## src/rtl/decode_stage_p.sv

```systemverilog
// Decode stage: register file with write-through, operand forwarding,
// branch/jump resolution with redirect to fetch, a valid/flush output
// register and saturating branch statistics.
module decode_stage_p #(
  parameter int DATA_W   = 16,
  parameter int NUM_REGS = 8,
  parameter int REG_AW   = 3,
  parameter int ZERO_R0  = 0,
  parameter int LINK_REG = 7,
  parameter int CNT_W    = 8
) (
  input  logic              clk,
  input  logic              rst,
  input  logic              stall,
  input  logic              flush,
  input  logic              valid_in,
  input  logic [15:0]       instr,
  input  logic [DATA_W-1:0] next_pc,
  input  logic [REG_AW-1:0] rs_addr,
  input  logic [REG_AW-1:0] rt_addr,
  input  logic [REG_AW-1:0] dest_in,
  input  logic              wr_en,
  input  logic [REG_AW-1:0] wr_addr,
  input  logic [DATA_W-1:0] wr_data,
  input  logic [DATA_W-1:0] fwd_alu,
  input  logic [DATA_W-1:0] fwd_mem,
  input  logic [DATA_W-1:0] fwd_wb,
  input  logic [1:0]        fwd1_sel,
  input  logic [1:0]        fwd2_sel,
  input  logic [1:0]        imm_sel,
  input  logic              zext8,
  input  logic              op2_imm,
  input  logic              load_link,
  input  logic              branch,
  input  logic              jump,
  input  logic [1:0]        cond,
  input  logic              pc_rel,
  input  logic              off11,
  output logic [DATA_W-1:0] true_pc,
  output logic              taken,
  output logic [REG_AW-1:0] link_addr,
  output logic [DATA_W-1:0] op1_q,
  output logic [DATA_W-1:0] op2_q,
  output logic [REG_AW-1:0] dest_q,
  output logic              valid_q,
  output logic [CNT_W-1:0]  br_cnt,
  output logic [CNT_W-1:0]  br_taken_cnt
);

  localparam bit ZeroR0 = (ZERO_R0 != 0);

  logic [DATA_W-1:0] regFile [NUM_REGS];
  logic [DATA_W-1:0] rsVal, rtVal, opA, opB, op1, op2, immVal;
  logic [DATA_W-1:0] sext5, sext8, sext11, zextImm, tgtBase, tgtOff, target;
  logic              condTrue, isZero, isNeg, loadCycle;
  logic              unusedInstr;

  // Upper opcode bits are decoded upstream; only [10:0] carry immediates here.
  assign unusedInstr = ^instr[15:11];
  assign link_addr   = REG_AW'(LINK_REG);

  // Register file write port; R0 stays zero when hardwired.
  always_ff @(posedge clk or posedge rst) begin
    if (rst) begin
      for (int i = 0; i < NUM_REGS; i++) regFile[i] <= '0;
    end else if (wr_en && !(ZeroR0 && wr_addr == '0)) begin
      regFile[wr_addr] <= wr_data;
    end
  end

  // Read ports with same-cycle write-through; hardwired R0 overrides both.
  always_comb begin
    rsVal = regFile[rs_addr];
    rtVal = regFile[rt_addr];
    if (wr_en && wr_addr == rs_addr) rsVal = wr_data;
    if (wr_en && wr_addr == rt_addr) rtVal = wr_data;
    if (ZeroR0 && rs_addr == '0) rsVal = '0;
    if (ZeroR0 && rt_addr == '0) rtVal = '0;
  end

  // Forwarding muxes for both operands.
  always_comb begin
    opA = rsVal;
    opB = rtVal;
    case (fwd1_sel)
      2'b00:   opA = fwd_alu;
      2'b01:   opA = fwd_mem;
      2'b10:   opA = fwd_wb;
      default: opA = rsVal;
    endcase
    case (fwd2_sel)
      2'b00:   opB = fwd_alu;
      2'b01:   opB = fwd_mem;
      2'b10:   opB = fwd_wb;
      default: opB = rtVal;
    endcase
  end

  assign sext5   = {{(DATA_W-5){instr[4]}}, instr[4:0]};
  assign sext8   = {{(DATA_W-8){instr[7]}}, instr[7:0]};
  assign sext11  = {{(DATA_W-11){instr[10]}}, instr[10:0]};
  assign zextImm = zext8 ? {{(DATA_W-8){1'b0}}, instr[7:0]}
                         : {{(DATA_W-4){1'b0}}, instr[3:0]};

  // Immediate select and final operand selection.
  always_comb begin
    immVal = sext5;
    case (imm_sel)
      2'b00:   immVal = sext5;
      2'b01:   immVal = sext8;
      2'b10:   immVal = sext11;
      default: immVal = zextImm;
    endcase
    op1 = load_link ? next_pc : opA;
    op2 = op2_imm ? immVal : opB;
  end

  // Branch condition on operand A (signed) and target arithmetic.
  always_comb begin
    isZero   = (opA == '0);
    isNeg    = opA[DATA_W-1];
    condTrue = isZero;
    case (cond)
      2'b00:   condTrue = isZero;
      2'b01:   condTrue = ~isZero;
      2'b10:   condTrue = isNeg;
      default: condTrue = isNeg | isZero;
    endcase
    tgtBase = pc_rel ? next_pc : opA;
    tgtOff  = off11 ? sext11 : sext8;
    target  = tgtBase + tgtOff;
  end

  // A stalled instruction must not redirect fetch until it is released.
  assign taken     = valid_in & ~stall & ((branch & condTrue) | jump);
  assign true_pc   = taken ? target : next_pc;
  assign loadCycle = ~flush & ~stall;

  // Output pipeline register: flush squashes valid only, stall holds all.
  always_ff @(posedge clk or posedge rst) begin
    if (rst) begin
      op1_q   <= '0;
      op2_q   <= '0;
      dest_q  <= '0;
      valid_q <= 1'b0;
    end else if (flush) begin
      valid_q <= 1'b0;
    end else if (!stall) begin
      op1_q   <= op1;
      op2_q   <= op2;
      dest_q  <= dest_in;
      valid_q <= valid_in;
    end
  end

  // Saturating branch statistics, counted only when the branch is accepted.
  always_ff @(posedge clk or posedge rst) begin
    if (rst) begin
      br_cnt       <= '0;
      br_taken_cnt <= '0;
    end else if (loadCycle && valid_in && branch) begin
      if (br_cnt != '1) br_cnt <= br_cnt + CNT_W'(1);
      if (taken && br_taken_cnt != '1) br_taken_cnt <= br_taken_cnt + CNT_W'(1);
    end
  end

endmodule

```

## config.mk

```make
export PLATFORM = asap7
export DESIGN_NAME = decode_stage_p
export DESIGN_NICKNAME = d
export VERILOG_FILES = /design/src/rtl/decode_stage_p.sv
export SDC_FILE = /design/constraint.sdc
export NUM_CORES = 1
export LEC_CHECK = 0
export ABC_AREA = 1
export BUFFER_PORTS_ARGS = -buffer_cell BUFx2_ASAP7_75t_R
export CAP_MARGIN = 20
export CORE_MARGIN = 1
export CORE_UTILIZATION = 52
export CORNER = BC
export CTS_BUF_LIST = BUFx16f_ASAP7_75t_R
export DETAILED_ROUTE_END_ITERATION = 6
export PLACE_DENSITY = 0.77
export SLEW_MARGIN = 20
export SYNTH_ARGS = -nofsm -noshare
export SYNTH_HDL_FRONTEND = slang
export SYNTH_SLANG_ARGS = --single-unit
```

## constraint.sdc

```tcl
# times in ps, capacitances in fF
create_clock -name clk -period 350 [get_ports clk]
set_clock_uncertainty 5 [all_clocks]
set_input_delay 52.5 -clock clk [delete_from_list [all_inputs] [get_ports clk]]
set_output_delay 52.5 -clock clk [all_outputs]
set_load 1 [all_outputs]
```

Word level (Yosys, flattened, before mapping)
Cells that the tools add are included.

Word-level logic and storage cells: 83. Output and inout port bits: 72. Register bits: 180. Input port bits: 129.

Reductions and logical operators: 14. Add/subtract/negate cells: 3. Mux-type cells: 23. Equal/unequal tests: 13. Bitwise operators: 12. $lt $le $gt $ge: 4.

Operators by type and width (number): two-way mux 16 bit (12); one-hot mux 16 bit (3 select lines) (3); bitwise mux 128 bit (1); binary-select mux 16 bit (select 3 bit) (2); demux 16 bit (select 3 bit) (1); adder 16 bit (1); adder 8 x 1 -> 8 bit (second input constant) (2); logical NOT 16 bit (1); inequality test 8 bit (second input constant) (2); greater-or-equal comparator 4 bit (second input constant) (3); inverter 3 -> 4 bit (3); == test 2 x 1 -> 1 bit (second input constant) (4); == test 2 bit (second input constant) (4); logical NOT 2 bit (4); two-way mux 8 bit (1); == test 3 bit (2); logical AND 1 bit (6); AND reduction 2 bit (3); bitwise AND 1 bit (4); less-than comparator 4 x 1 -> 1 bit (second input constant) (1); inverter 1 bit (3); one-hot mux 1 bit (3 select lines) (1); two-way mux 1 bit (2); inequality test 2 x 1 -> 1 bit (second input constant) (1); OR 1 bit (2).

Longest topological paths before layout
Gate-level depths: netlist of the first run.

Word-level depth: 14. Mapped depth: 22. Depth with buffers taken out: 20.

Worst setup path after synthesis of the first run
No wires, ideal clock.

Path type: input port to output port. Start point: input rs_addr[1]. End point: output true_pc[8]. Stages on the path: 20. Arrival time: 330.8 ps. Required time: 292.5 ps. Slack: -38.3 ps. Buffers on the path: 3. Cell sequence: BUFx3 INVx2 BUFx2 AOI211x1 NOR2x1 NOR3x1 OAI21x1 INVx1 NAND2x1 NOR2x1 NAND2x1 NOR2x1 NOR2x1 INVx1 NAND2x1 AOI21x1 OAI21x1 BUFx4f NAND2x1 OAI21x1.

Longest elaborated chain between the ends: 13. Elaborated cells between the ends (all ways): 18. Classes of those cells: 1 x add/sub; 1 x eq/ne; 8 x mux; 6 x bitwise; 2 x reduce/logical.

RTL lines: start, declared (line 19) `input logic [REG_AW-1:0] rs_addr,`; inverter 3 -> 4 bit (implied by the code) (line 73) `rsVal = regFile[rs_addr];`; binary-select mux 16 bit (select 3 bit) (line 73); two-way mux 16 bit (implied by the code) (2 in series) (line 73); two-way mux 16 bit (*) (line 75) `if (wr_en && wr_addr == rs_addr) rsVal = wr_data;`; one-hot mux 16 bit (3 select lines) (*) (line 85) `case (fwd1_sel)`; logical NOT 16 bit (line 120) `isZero = (opA == '0);`; OR 1 bit or inverter 1 bit (tied branches) (line 127, 125); one-hot mux 1 bit (3 select lines) (line 123) `case (cond)`; bitwise AND 1 bit (line 135) `assign taken = valid_in & ~stall & ((branch & condTrue) | jump);`; OR 1 bit (line 135); bitwise AND 1 bit (line 135); two-way mux 16 bit (*) (line 136) `assign true_pc = taken ? target : next_pc;`; end, declared (line 39) `output logic [DATA_W-1:0] true_pc,`.

Mark *: on every way between the ends. The rest lies on a longest branch, timed or not. The select of a mux whose other input is x is not followed.

Final worst setup path of the first run
Start point: input fwd1_sel[1]. End point: output true_pc[14].

Longest elaborated chain between the ends: 9. Elaborated cells between the ends (all ways): 14. Classes of those cells: 1 x add/sub; 2 x eq/ne; 4 x mux; 5 x bitwise; 2 x reduce/logical.

RTL lines: start, declared (line 28) `input logic [1:0] fwd1_sel,`; == test 2 bit, or another cell as far along (line 85); one-hot mux 16 bit (3 select lines) (*) (line 85); logical NOT 16 bit (line 120); OR 1 bit or inverter 1 bit (tied branches) (line 127, 125); one-hot mux 1 bit (3 select lines) (line 123); bitwise AND 1 bit (line 135); OR 1 bit (line 135); bitwise AND 1 bit (line 135); two-way mux 16 bit (*) (line 136).

Mark *: on every way between the ends. The rest lies on a longest branch, timed or not.

==> results of run 1 <==
kinds of logic (layout without fill, tap and decap cells):
logic type / count (synthesis) / count (layout) / share of synthesized area [%]
adders and majority gates: 1 / 1 / 0.0916
buffers and inverters: 345 / 746 / 8.78
DFF: 180 / 180 / 30.6
other: 1 / 183 / 0.0196
and+or+nand+nor: 548 / 548 / 22.5
xor gates and xnor gates: 46 / 46 / 3.31
AOI/OAI and AO/OA: 715 / 715 / 34.7
what timing repair did:
| item | in CTS | in global routing |
|---|---|---|
| gates resized for setup | 84 | 15 |
| cloned | 5 | 1 |
| hold buffers | 1 | 0 |
| pin swaps | 37 | 15 |
| hold endpoints to repair | 1 | 0 |
| setup endpoints to repair | 17 | 23 |
| setup buffers | 22 | 2 |
cell usage in the layout, fill, tap and decap left out, types with 2 or more instances in the layout:
cell            n
OAI21x1       162
INVx5           4
NAND3x1        12
OR2x2           9
XNOR2x2         4
OAI22x1         4
AO21x1        227
CKINVDCx8       3
AOI211x1       12
NOR2x1        265
AOI221x1        2
AOI22x1         7
BUFx2         173
NAND2x2        20
BUFx3         249
NAND2x1       174
OA21x2        120
BUFx12f        10
INVx2          15
INVx1         215
AND2x2         30
AOI21x1       114
OA211x2         6
NOR2x2          7
DFFASRHQNx1   180
AO22x1         45
XOR2x2         42
BUFx4f          9
AND3x1         18
TIEHIx1       183
CKINVDCx5p33    4
BUFx16f        17
NOR3x1         11
BUFx6f         41
AO221x1        14
cell type report:
cell class / count / area [µm²] / area share, %
multi-input combinational: 1310 / 136 / 48.6
tie: 183 / 8.00 / 2.85
clock buffer: 17 / 5.45 / 1.94
tap: 152 / 4.43 / 1.58
timing repair buffer: 483 / 44.3 / 15.8
inverter: 231 / 10.6 / 3.77
clock inverter: 15 / 3.19 / 1.14
sequential: 180 / 68.2 / 24.3
flip-flops by register name, indices dropped and copies added, names as in the netlist:
name	count
br_cnt	8
dest_q	3
op2_q	16
op1_q	16
valid_q	1
br_taken_cnt	8
regFile	128
power groups by stage:
stage               registers (µW)  clock network (µW)  logic [µW]
CTS                            943                 873        1310
finish                         943                 867        1330
global placement               954                   0        1260
floorplan                      966                   0         895
global route                   950                 899        1380
detailed placement             955                   0        1280
path summary, 6_finish.rpt:
path                                   from              end  slack [ps]  cells after the start
worst max-delay path            fwd1_sel[1]      true_pc[14]         -63                     19
worst min-delay path             dest_in[1]        dest_q[1]          12                      2
worst max register to register  regFile[49]  br_taken_cnt[1]          12                     19
worst min register to register     op1_q[2]         op1_q[2]          34                      1
max in group asynchronous               rst     regFile[117]         231                      3
min in group asynchronous               rst  br_taken_cnt[0]          12                      2
stage by stage:
step / cells / TNS (ps) / worst slack (ps) / total power, µW
finish: 2571 / -961 / -62.8 / 3140
global route: 2571 / -1106 / -69.7 / 3230
CTS: 2570 / -890 / -55.3 / 3130
detailed placement: 2510 / -1340 / -69.8 / 2230
global placement: 2510 / -1222 / -65.1 / 2220
floorplan: 2018 / -462 / -35.9 / 1860
worst reg2reg max path, delay by kind of cell (launching register included):
kind,cells,stage delay (ps)
and+or+nand+nor,8,95
DFF,1,54
AOI/OAI and AO/OA,7,96
buffers and inverters,4,70
per-layer routing:
layer  wire (µm)  vias to the layer above
M7             0                        -
M6             0                        0
M5           234                        0
M4          1140                      168
M3          3150                     1808
M2          1970                    10279
M1             -                     6997
==> summary.txt, run 1 <==
Clocking
  • CTS tree: done
  • CTS Sinks: 180
  • Worst skew pair latency: 53 ps
  • Root buf cell: BUFx16f
  • Clock transition at path regs: 12 ps
  • CTS Buffer Depth: 2
  • TritonCTS buffer count: 17
  • Number of H-tree levels: 4

Placement
  • Detail Placement HPWL: 4900 µm
  • Placer Congestion: 0.619
  • PortBufs: 192
  • Placed Area: 265 µm²

Drt
  • Antenna-violating nets left: 0
  • Vias after detailed routing: 19252
  • Drt pass-1 iters: 4
  • Routed WL: 6490 µm
  • DRT iter0 DRCs: 435
  • Residual DRC count: 0
  • Mean number of vias per cell: 7.49
  • Wirelength per Cell: 2.53 µm

Critical path
  • Worst Setup End Kind: primary output
  • Top Family by Delay on Critical Path: buffers and inverters
  • Kind of critical path: in2out
  • CP dominant cell by count: BUFx3
  • Startpoint Class: input pin
  • Worst EP required: 293 ps
  • Critical-path top delay cell: XOR2x2
  • Worst path arrival time: 355 ps
  • WP buf/inv: 6
  • CP Cell Sequence: BUFx2, BUFx6f, NOR2x2, BUFx3, AO22x1, AOI21x1, OAI21x1, BUFx3, BUFx3, AOI21x1, XOR2x2, NOR2x1, NAND2x1, NOR2x1, NAND2x1, AOI21x1, OAI21x1, NAND2x1, BUFx3
  • CP max FO: 6
  • Slowest stage delay, CP: 31 ps

Run
  • Max Cap Viol: 0

STA
  • Final Worst Setup Slack: -62.8 ps
  • Worst hold margin: 11.7 ps
  • Setup violators final: 17
  • Max-slew violations: 0
  • Shortest period the worst path allows: 413 ps
  • Final Hold Fails: 0
  • F_max: 2420 MHz
  • RSZ-0062 raised after global routing: yes
  • Worst-Margin Slew: 185 ps
  • Rel. slew slack: 42.0%
  • Fin crit share: 118%

Pwr
  • Sequential Power Share: 30.0%
  • Clock power frac: 27.6%
  • Power Density: 11200 nW/µm²
  • Switching pwr: 1180 µW
  • Switching share of power: 37.4%
  • Combinational Power Share: 42.4%
  • Max IR drop VDD: 0.00727 V
  • LEAKAGE: 0.150 µW
  • Int Power: 1960 µW

Synth
  • Syn_area_per_cell: 0.121 µm²
  • Synth top cells by count: NOR2x1 (269), AO21x1 (227), INVx1 (227)
  • Synth Instances: 1836
  • Post-Syn Area: 223 µm²
  • Top cells by area, synth: DFFASRHQNx1 (31%), NOR2x1 (11%), AO21x1 (8.9%)
  • Distinct cells, synth: 39
  • Async S/R FF share, synth: 100%
  • Area leader, netlist: DFFASRHQNx1
  • Count leader, synth: NOR2x1
  • Top-area cell type share of the netlist area: 30.6%
  • Syn. warnings: 1
  • Post-synth top flop: DFFASRHQNx1
  • #FFs+latches synth: 180
  • Register area share after synthesis: 30.6%

Global route
  • Largest net degree at the start of global routing: 67
  • Total gr overflow: 0
  • Vias in the first global route: 17640
  • Gr busiest metal: M2
  • M2 Use GR: 35.1%
  • M3 Track Usage GR: 30.9%
  • First-pass GRT wire length: 9740 µm
  • Grt M4 use: 4.43%
  • All-Layer GR Usage: 15.2%

Finish
  • Share of cells above drive strength 1: 31.9%
  • N_diodes: 0
  • Nets: 2536
  • Post-layout util: 66.2%
  • Post-route cell area: 280 µm²
  • Synth-to-layout area growth: 25.8%
  • Filler cell count: 2108

Floorplanning
  • DIE AREA: 516 µm²
  • Core Footprint: 423 µm²
  • Rows: 76
  • Die Wd: 22.7 µm
  • Initial Utilization: 52.7%
  • Die Y: 22.7 µm
  • I/O pins: 201

Run status
  • Status: finished, violations left
  • Failing checks: setup timing

Min path
  • HP Class: in2reg
Power figures use the tool's default switching activity.
==> run 2: changes to the inputs <==
==> constraint.sdc (replaced) <==
# times in ps, capacitances in fF
create_clock -name clk -period 350 [get_ports clk]
set_clock_uncertainty 5 [all_clocks]
set_input_delay 70 -clock clk [delete_from_list [all_inputs] [get_ports clk]]
set_output_delay 70 -clock clk [all_outputs]
set_load 1 [all_outputs]
==> run 2 against run 1 <==
- the run still ends with setup timing unresolved
- utilization is 1.5 points higher
- die area stayed put
- hold slack better by 12 ps
- non-clock buffer count is 68 higher
- register-to-register slack lost 15 ps
- wire length is 2.8% higher
- clock power up 0.9%
- sequential cell count is the same
- fmax is 8.3% lower
- first-iteration DRC count up 5.7%
- worst setup slack got worse by 37 ps
- critical path depth is 2 higher
==> summary.txt, run 2 (synthesis results as in run 1) <==
Global route
  • M2 Use GR: 34.8% (-0.28 points)
  • M3 Track Usage GR: 32.6% (+1.7 points)
  • Grt M4 use: 5.03% (+0.60 points)
  • Gr busiest metal: M2
  • Total gr overflow: 0 (unchanged)
  • Largest net degree at the start of global routing: 54 (-19%)
  • First-pass GRT wire length: 9950 µm (+2.1%)
  • All-Layer GR Usage: 15.6% (+0.40 points)
  • Vias in the first global route: 18037 (+2.3%)

Min path
  • HP Class: in2reg
  • Worst Hold Endpoint: valid_q
  • Hold path start: flush
  • Hold path depth: 2 (unchanged)

STA
  • Fin crit share: 129% (+11 points)
  • Worst-Margin Slew: 190 ps (+4.98 ps)
  • Final Hold Fails: 0 (unchanged)
  • RSZ-0062 raised after global routing: yes
  • F_max: 2220 MHz (-8.3%)
  • Rel. slew slack: 40.5% (-1.6 points)
  • Max-slew violations: 0 (unchanged)
  • Shortest period the worst path allows: 450 ps (+37.5 ps)
  • Final Worst Setup Slack: -100 ps (-37.5 ps)
  • Sum of negative setup slack: -1747 ps (-786 ps)
  • Setup violators final: 24 (+7)

Critical path
  • Reg2reg end: br_taken_cnt[4]
  • Flop2flop setup slack: -3 ps (-15 ps)
  • Worst EP required: 275 ps (-17 ps)
  • Worst-case reg-to-reg path depth: 19 (unchanged)
  • Worst path arrival time: 375 ps (+20 ps)
  • Startpoint Class: input pin
  • CP dominant cell by count: OAI21x1
  • Slowest stage delay, CP: 24 ps (-7 ps)
  • Reg-to-Reg Start: regFile[15]
  • CP max FO: 13 (+7)
  • Worst Setup End Kind: primary output
  • CP Cell Sequence: BUFx12f, BUFx6f, BUFx12f, OAI21x1, OAI21x1, NOR2x1, BUFx3, NOR3x1, OAI21x1, NOR2x1, NAND2x1, NOR2x2, NAND2x2, NOR2x1, OAI21x1, AOI21x1, OAI21x1, BUFx6f, BUFx4f, OAI21x1, BUFx2
  • Kind of critical path: in2out
  • Critical-path top delay cell: OAI21x1

Drt
  • Wirelength per Cell: 2.53 µm (+0.14%)
  • Antenna-violating nets left: 0 (unchanged)
  • DR WL M3: 3320 µm (+5.5%)
  • DRT iter0 DRCs: 460 (+5.7%)
  • Vias after detailed routing: 19845 (+3.1%)
  • WL M4: 1210 µm (+6.8%)
  • Mean number of vias per cell: 7.52 (+0.42%)
  • Drt pass-1 iters: 4 (unchanged)
  • Residual DRC count: 0 (unchanged)
  • M2 wire length: 1920 µm (-2.7%)
  • Routed WL: 6680 µm (+2.8%)

Finish
  • Regs by FF count: regFile x128, op1_q x16, op2_q x16
  • Synth-to-layout area growth: 28.7%
  • N_diodes: 0 (unchanged)
  • Max reg flops: 128 (unchanged)
  • Filler cell count: 2124 (+0.76%)
  • Post-route cell area: 287 µm² (+2.3%)
  • Share of cells above drive strength 1: 33.6% (+1.7 points)
  • Nets: 2604 (+2.7%)
  • Commonest cells after routing, fill and taps aside: BUFx3 (314), NOR2x1 (262), AO21x1 (226)
  • Top reg by flops: regFile
  • Most common library cell in the layout ignoring fill and taps: BUFx3

Pwr
  • LEAKAGE: 0.155 µW (+3.6%)
  • Power Density: 11100 nW/µm² (-0.51%)
  • Max IR drop VDD: 0.00516 V (-29%)

Clocking
  • TritonCTS buffer count: 17 (unchanged)
  • Worst skew pair latency: 55 ps (+2 ps)
  • Number of H-tree levels: 4 (unchanged)
  • Hold Buf Count CTS: 0 (-1)
  • CTS Sinks: 180 (unchanged)
  • CTS tree: done
  • Clock transition at path regs: 11 ps (about the same)
  • CTS Buffer Depth: 2 (unchanged)
  • Root buf cell: BUFx16f

Run status
  • Status: finished, violations left
  • Failing checks: setup timing

Floorplanning
  • Initial Utilization: 52.7% (unchanged)
  • Core Footprint: 423 µm² (unchanged)
  • Rows: 76 (unchanged)
  • Die Y: 22.7 µm (unchanged)
  • DIE AREA: 516 µm² (unchanged)
  • Die Wd: 22.7 µm (unchanged)
  • I/O pins: 201 (unchanged)

Placement
  • Placer Congestion: 0.626 (+1.0%)
  • PortBufs: 192 (unchanged)
  • Placed Area: 271 µm² (+2.0%)
  • Detail Placement HPWL: 4950 µm (+1.1%)

Run
  • Max Cap Viol: 0 (unchanged)
-- run 2: changes by cell type in the layout (fill, tap and decap cells not counted), sizes merged --
cell / previous run / this run
INV: 238 / 239
BUF: 500 / 568
CKINVDC: 8 / 7
-- run 2: final cells by class --
type | count | area [µm²] | area share [%]
multi-input combinational | 1310 | 136 | 47.5
inverter | 231 | 10.5 | 3.67
sequential | 180 | 68.2 | 23.8
clock inverter | 15 | 3.05 | 1.06
tie | 183 | 8.00 | 2.79
tap | 152 | 4.43 | 1.54
clock buffer | 17 | 5.45 | 1.90
timing repair buffer | 551 | 51.0 | 17.8
-- run 2: power breakdown --
group | switching (µW) | total, µW | internal, µW
Combinational | 696 | 1380 | 686
Sequential | 100 | 940 | 840
Clock | 394 | 875 | 482
Total | 1190 | 3200 | 2010
-- run 2: critical path, delay by kind of cell --
kind / cells / cell delay [ps]
buffers and inverters: 7 / 111
AOI/OAI and AO/OA: 7 / 91
and+or+nand+nor: 7 / 82
-- run 2: worst max-delay path by stage --
stage / startpoint / endpoint / slack, ps / cells after the start
2_1_floorplan: rs_addr[2] / true_pc[8] / -70 / 22
3_3_place_gp: rs_addr[0] / true_pc[12] / -98 / 20
5_1_grt: rs_addr[0] / true_pc[3] / -106 / 21
3_5_place_dp: rs_addr[0] / true_pc[7] / -105 / 20
6_report: rs_addr[0] / true_pc[3] / -100 / 21
4_1_cts: rs_addr[1] / true_pc[0] / -86 / 21
-- run 2: layer usage --
layer / share of wire (%) / vias up
M1: - / 7132
M5: 3.2 / 4
M3: 50 / 1899
M4: 18 / 193
M7: 0 / -
M6: 0.045 / 0
M2: 29 / 10617
-- run 2: repair_timing --
item	in CTS	in global routing
hold endpoints to repair	0	0
gates cloned	8	1
pin swaps	44	20
setup buffers	25	7
resized for setup	104	12
setup endpoints to repair	23	24
-- run 2: metrics by stage --
stage                     hold WS, ps  worst slack [ps]  power (µW)  instances  util [%]
after floorplan                  31.9             -70.0        1860       2018         -
after global placement           33.0             -98.1        2260       2568      63.9
after detailed placement         33.5              -105        2270       2568      63.9
after CTS                        19.6             -85.7        3180       2632      67.6
after global routing             21.2              -106        3280       2639      67.8
final                            23.9              -100        3200       2639      67.8
==> run 3: changes to the inputs <==
- CORE_ASPECT_RATIO: not set -> 0.8
==> run 3 against run 2 <==
- the run still ends with setup timing unresolved
- die area hardly changed
- critical endpoint is now true_pc[0]
- largest power group unchanged
- critical path depth did not move
- final area shrank 1.5%
==> summary.txt, run 3 (synthesis results as in run 1) <==
Floorplanning
  • Die Y: 20.5 µm (-9.6%)
  • DIE AREA: 516 µm² (about the same)
  • Rows: 68 (-11%)
  • I/O pins: 201 (unchanged)
  • Initial Utilization: 52.5% (-0.13 points)
  • Core Footprint: 424 µm² (+0.25%)
  • Die Wd: 25.1 µm (+11%)

STA
  • RSZ-0062 raised after global routing: yes
  • Worst hold margin: 21.4 ps (-2.53 ps)
  • Final Hold Fails: 0 (unchanged)
  • Worst-Margin Slew: 160 ps (-30.6 ps)
  • Fin crit share: 126% (-2.3 points)
  • F_max: 2260 MHz (+1.8%)
  • Rel. slew slack: 50.0% (+9.6 points)
  • Shortest period the worst path allows: 442 ps (-8.12 ps)
  • Final Worst Setup Slack: -92.1 ps (+8.12 ps)
  • Setup violators final: 24 (unchanged)
  • Max-slew violations: 0 (unchanged)

Clocking
  • CTS tree: done
  • Worst skew pair latency: 59 ps (+4 ps)
  • TritonCTS buffer count: 17 (unchanged)
  • Root buf cell: BUFx16f
  • Number of H-tree levels: 4 (unchanged)
  • Hold Buf Count CTS: 0 (unchanged)
  • CTS Sinks: 180 (unchanged)
  • Clock transition at path regs: 11 ps (about the same)
  • CTS Buffer Depth: 2 (unchanged)

Finish
  • Share of cells above drive strength 1: 33.2% (-0.39 points)
  • Filler cell count: 2124 (unchanged)
  • Top reg by flops: regFile
  • Max reg flops: 128 (unchanged)
  • Synth-to-layout area growth: 26.8%
  • Commonest cells after routing, fill and taps aside: BUFx3 (319), NOR2x1 (263), AO21x1 (227)
  • Most common library cell in the layout ignoring fill and taps: BUFx3
  • N_diodes: 0 (unchanged)
  • Post-route cell area: 283 µm² (-1.5%)
  • Nets: 2597 (-0.27%)
  • Regs by FF count: regFile x128, op1_q x16, op2_q x16
  • Post-layout util: 66.6% (-1.2 points)

Critical path
  • Worst EP required: 275 ps (about the same)
  • Kind of critical path: in2out
  • Slowest stage delay, CP: 27 ps (+3 ps)
  • CP max FO: 6 (-7)
  • Worst path arrival time: 367 ps (-8 ps)
  • Worst Setup End Kind: primary output
  • Startpoint Class: input pin
  • CP Cell Sequence: BUFx12f, XNOR2x2, NAND2x2, NOR2x2, BUFx6f, AO21x1, OAI21x1, INVx1, NAND2x1, NOR2x1, NAND2x1, NOR2x1, BUFx3, AOI21x1, NAND2x1, AOI21x1, OAI21x1, BUFx6f, BUFx3, OAI21x1, BUFx2
  • Critical-path top delay cell: XNOR2x2

Pwr
  • Int Power: 1990 µW (-0.85%)
  • Clock power frac: 26.8% (-0.6 points)
  • Combinational Power Share: 43.4% (+0.2 points)
  • Max IR drop VDD: 0.00503 V (-2.6%)
  • Switching pwr: 1170 µW (-1.5%)
  • Power Density: 11200 nW/µm² (+0.41%)
  • LEAKAGE: 0.152 µW (-2.1%)
  • Sequential Power Share: 29.8% (+0.4 points)
  • Design Power: 3160 µW (-1.1%)
  • Switching share of power: 37.1% (-0.16 points)

Drt
  • M2 wire length: 2170 µm (+13%)
  • DRT iter0 DRCs: 432 (-6.1%)
  • Residual DRC count: 0 (unchanged)
  • Antenna-violating nets left: 0 (unchanged)
  • DR WL M3: 3090 µm (-7.1%)
  • WL M4: 1390 µm (+15%)
  • Wirelength per Cell: 2.60 µm (+2.8%)
  • Drt pass-1 iters: 4 (unchanged)
  • Mean number of vias per cell: 7.62 (+1.3%)
  • Vias after detailed routing: 19924 (+0.40%)
  • Routed WL: 6800 µm (+1.9%)

Placement
  • Placer Congestion: 0.628 (+0.43%)
  • PortBufs: 192 (unchanged)
  • Placed Area: 270 µm² (-0.17%)
  • DP Worst Slack: -103 ps (+2.01 ps)
  • Detail Placement HPWL: 5150 µm (+3.9%)

Global route
  • Largest net degree at the start of global routing: 65 (+20%)
  • Vias in the first global route: 17683 (-2.0%)
  • All-Layer GR Usage: 15.9% (+0.31 points)
  • First-pass GRT wire length: 10100 µm (+1.3%)
  • Total gr overflow: 0 (unchanged)

Min path
  • HP Class: in2reg

Run
  • Max Cap Viol: 0 (unchanged)

Run status
  • Status: finished, violations left
  • Failing checks: setup timing
==> run 3: cell count changes in the layout (fill, tap and decap cells not counted), moves of 4 or more <==
| cell | previous run | this run |
|---|---|---|
| BUFx12f | 14 | 6 |
| BUFx6f | 40 | 44 |
| INVx5 | 2 | 6 |
| INVx4 | 5 | 1 |
| BUFx3 | 314 | 319 |
| BUFx4f | 10 | 3 |
==> run 3: what timing repair did <==
item	4_1_cts	5_1_grt
setup endpoints to repair	24	24
setup buffers	16	11
cloned	7	0
pin swaps	39	19
gates resized for setup	60	12
==> run 3: per-layer routing <==
layer / part of all wire (%) / track usage [%] / vias up
M1: - / - / 7119
M2: 32 / 37.2 / 10681
M3: 45 / 30.2 / 1949
M4: 20 / 8.11 / 173
M5: 2.2 / 2.64 / 2
M6: 0 / 0 / 0
M7: 0 / 0 / -
==> run 3: worst max-delay path: cells and delay by family <==
family / cells / cell delay, ps
AOI/OAI and AO/OA: 6 / 74
buffers and inverters: 7 / 108
xor gates and xnor gates: 1 / 27
and+or+nand+nor: 7 / 80
==> run 3: final timing paths <==
kind / slack, ps / cells after the start / to / startpoint
max: -92 / 21 / true_pc[0] / rs_addr[1]
min reg2reg: 34 / 1 / op1_q[2] / op1_q[2]
min: 21 / 2 / valid_q / flush
min in group asynchronous: 33 / 2 / regFile[56] / rst
max in group asynchronous: 192 / 3 / op2_q[2] / rst
max reg2reg: 9 / 19 / br_taken_cnt[1] / regFile[94]
==> run 3: per-stage QoR <==
step                instances  setup TNS [ps]
floorplan                2018           -1114
global placement         2550           -2033
detailed placement       2550           -2190
CTS                      2605           -1358
global route             2616           -1663
finish                   2616           -1524
==> run 3: area by class of cell <==
cell class                      instances  area [µm²]  area share (%)
Multi-Input combinational cell       1310         136            48.1
Tap cell                              136        3.97            1.40
Tie cell                              183        8.00            2.83
Inverter                              231        10.5            3.70
Clock inverter                         15        1.74           0.614
Timing Repair Buffer                  544        48.8            17.3
Clock buffer                           17        5.45            1.93
Sequential cell                       180        68.2            24.1
==> run 3: power groups by stage <==
stage | combinational [µW] | sequential, µW | clock [µW]
2_1_floorplan | 896 | 966 | 0
3_3_place_gp | 1310 | 952 | 0
3_5_place_dp | 1320 | 954 | 0
4_1_cts | 1350 | 942 | 842
5_1_grt | 1420 | 949 | 870
6_report | 1370 | 943 | 847
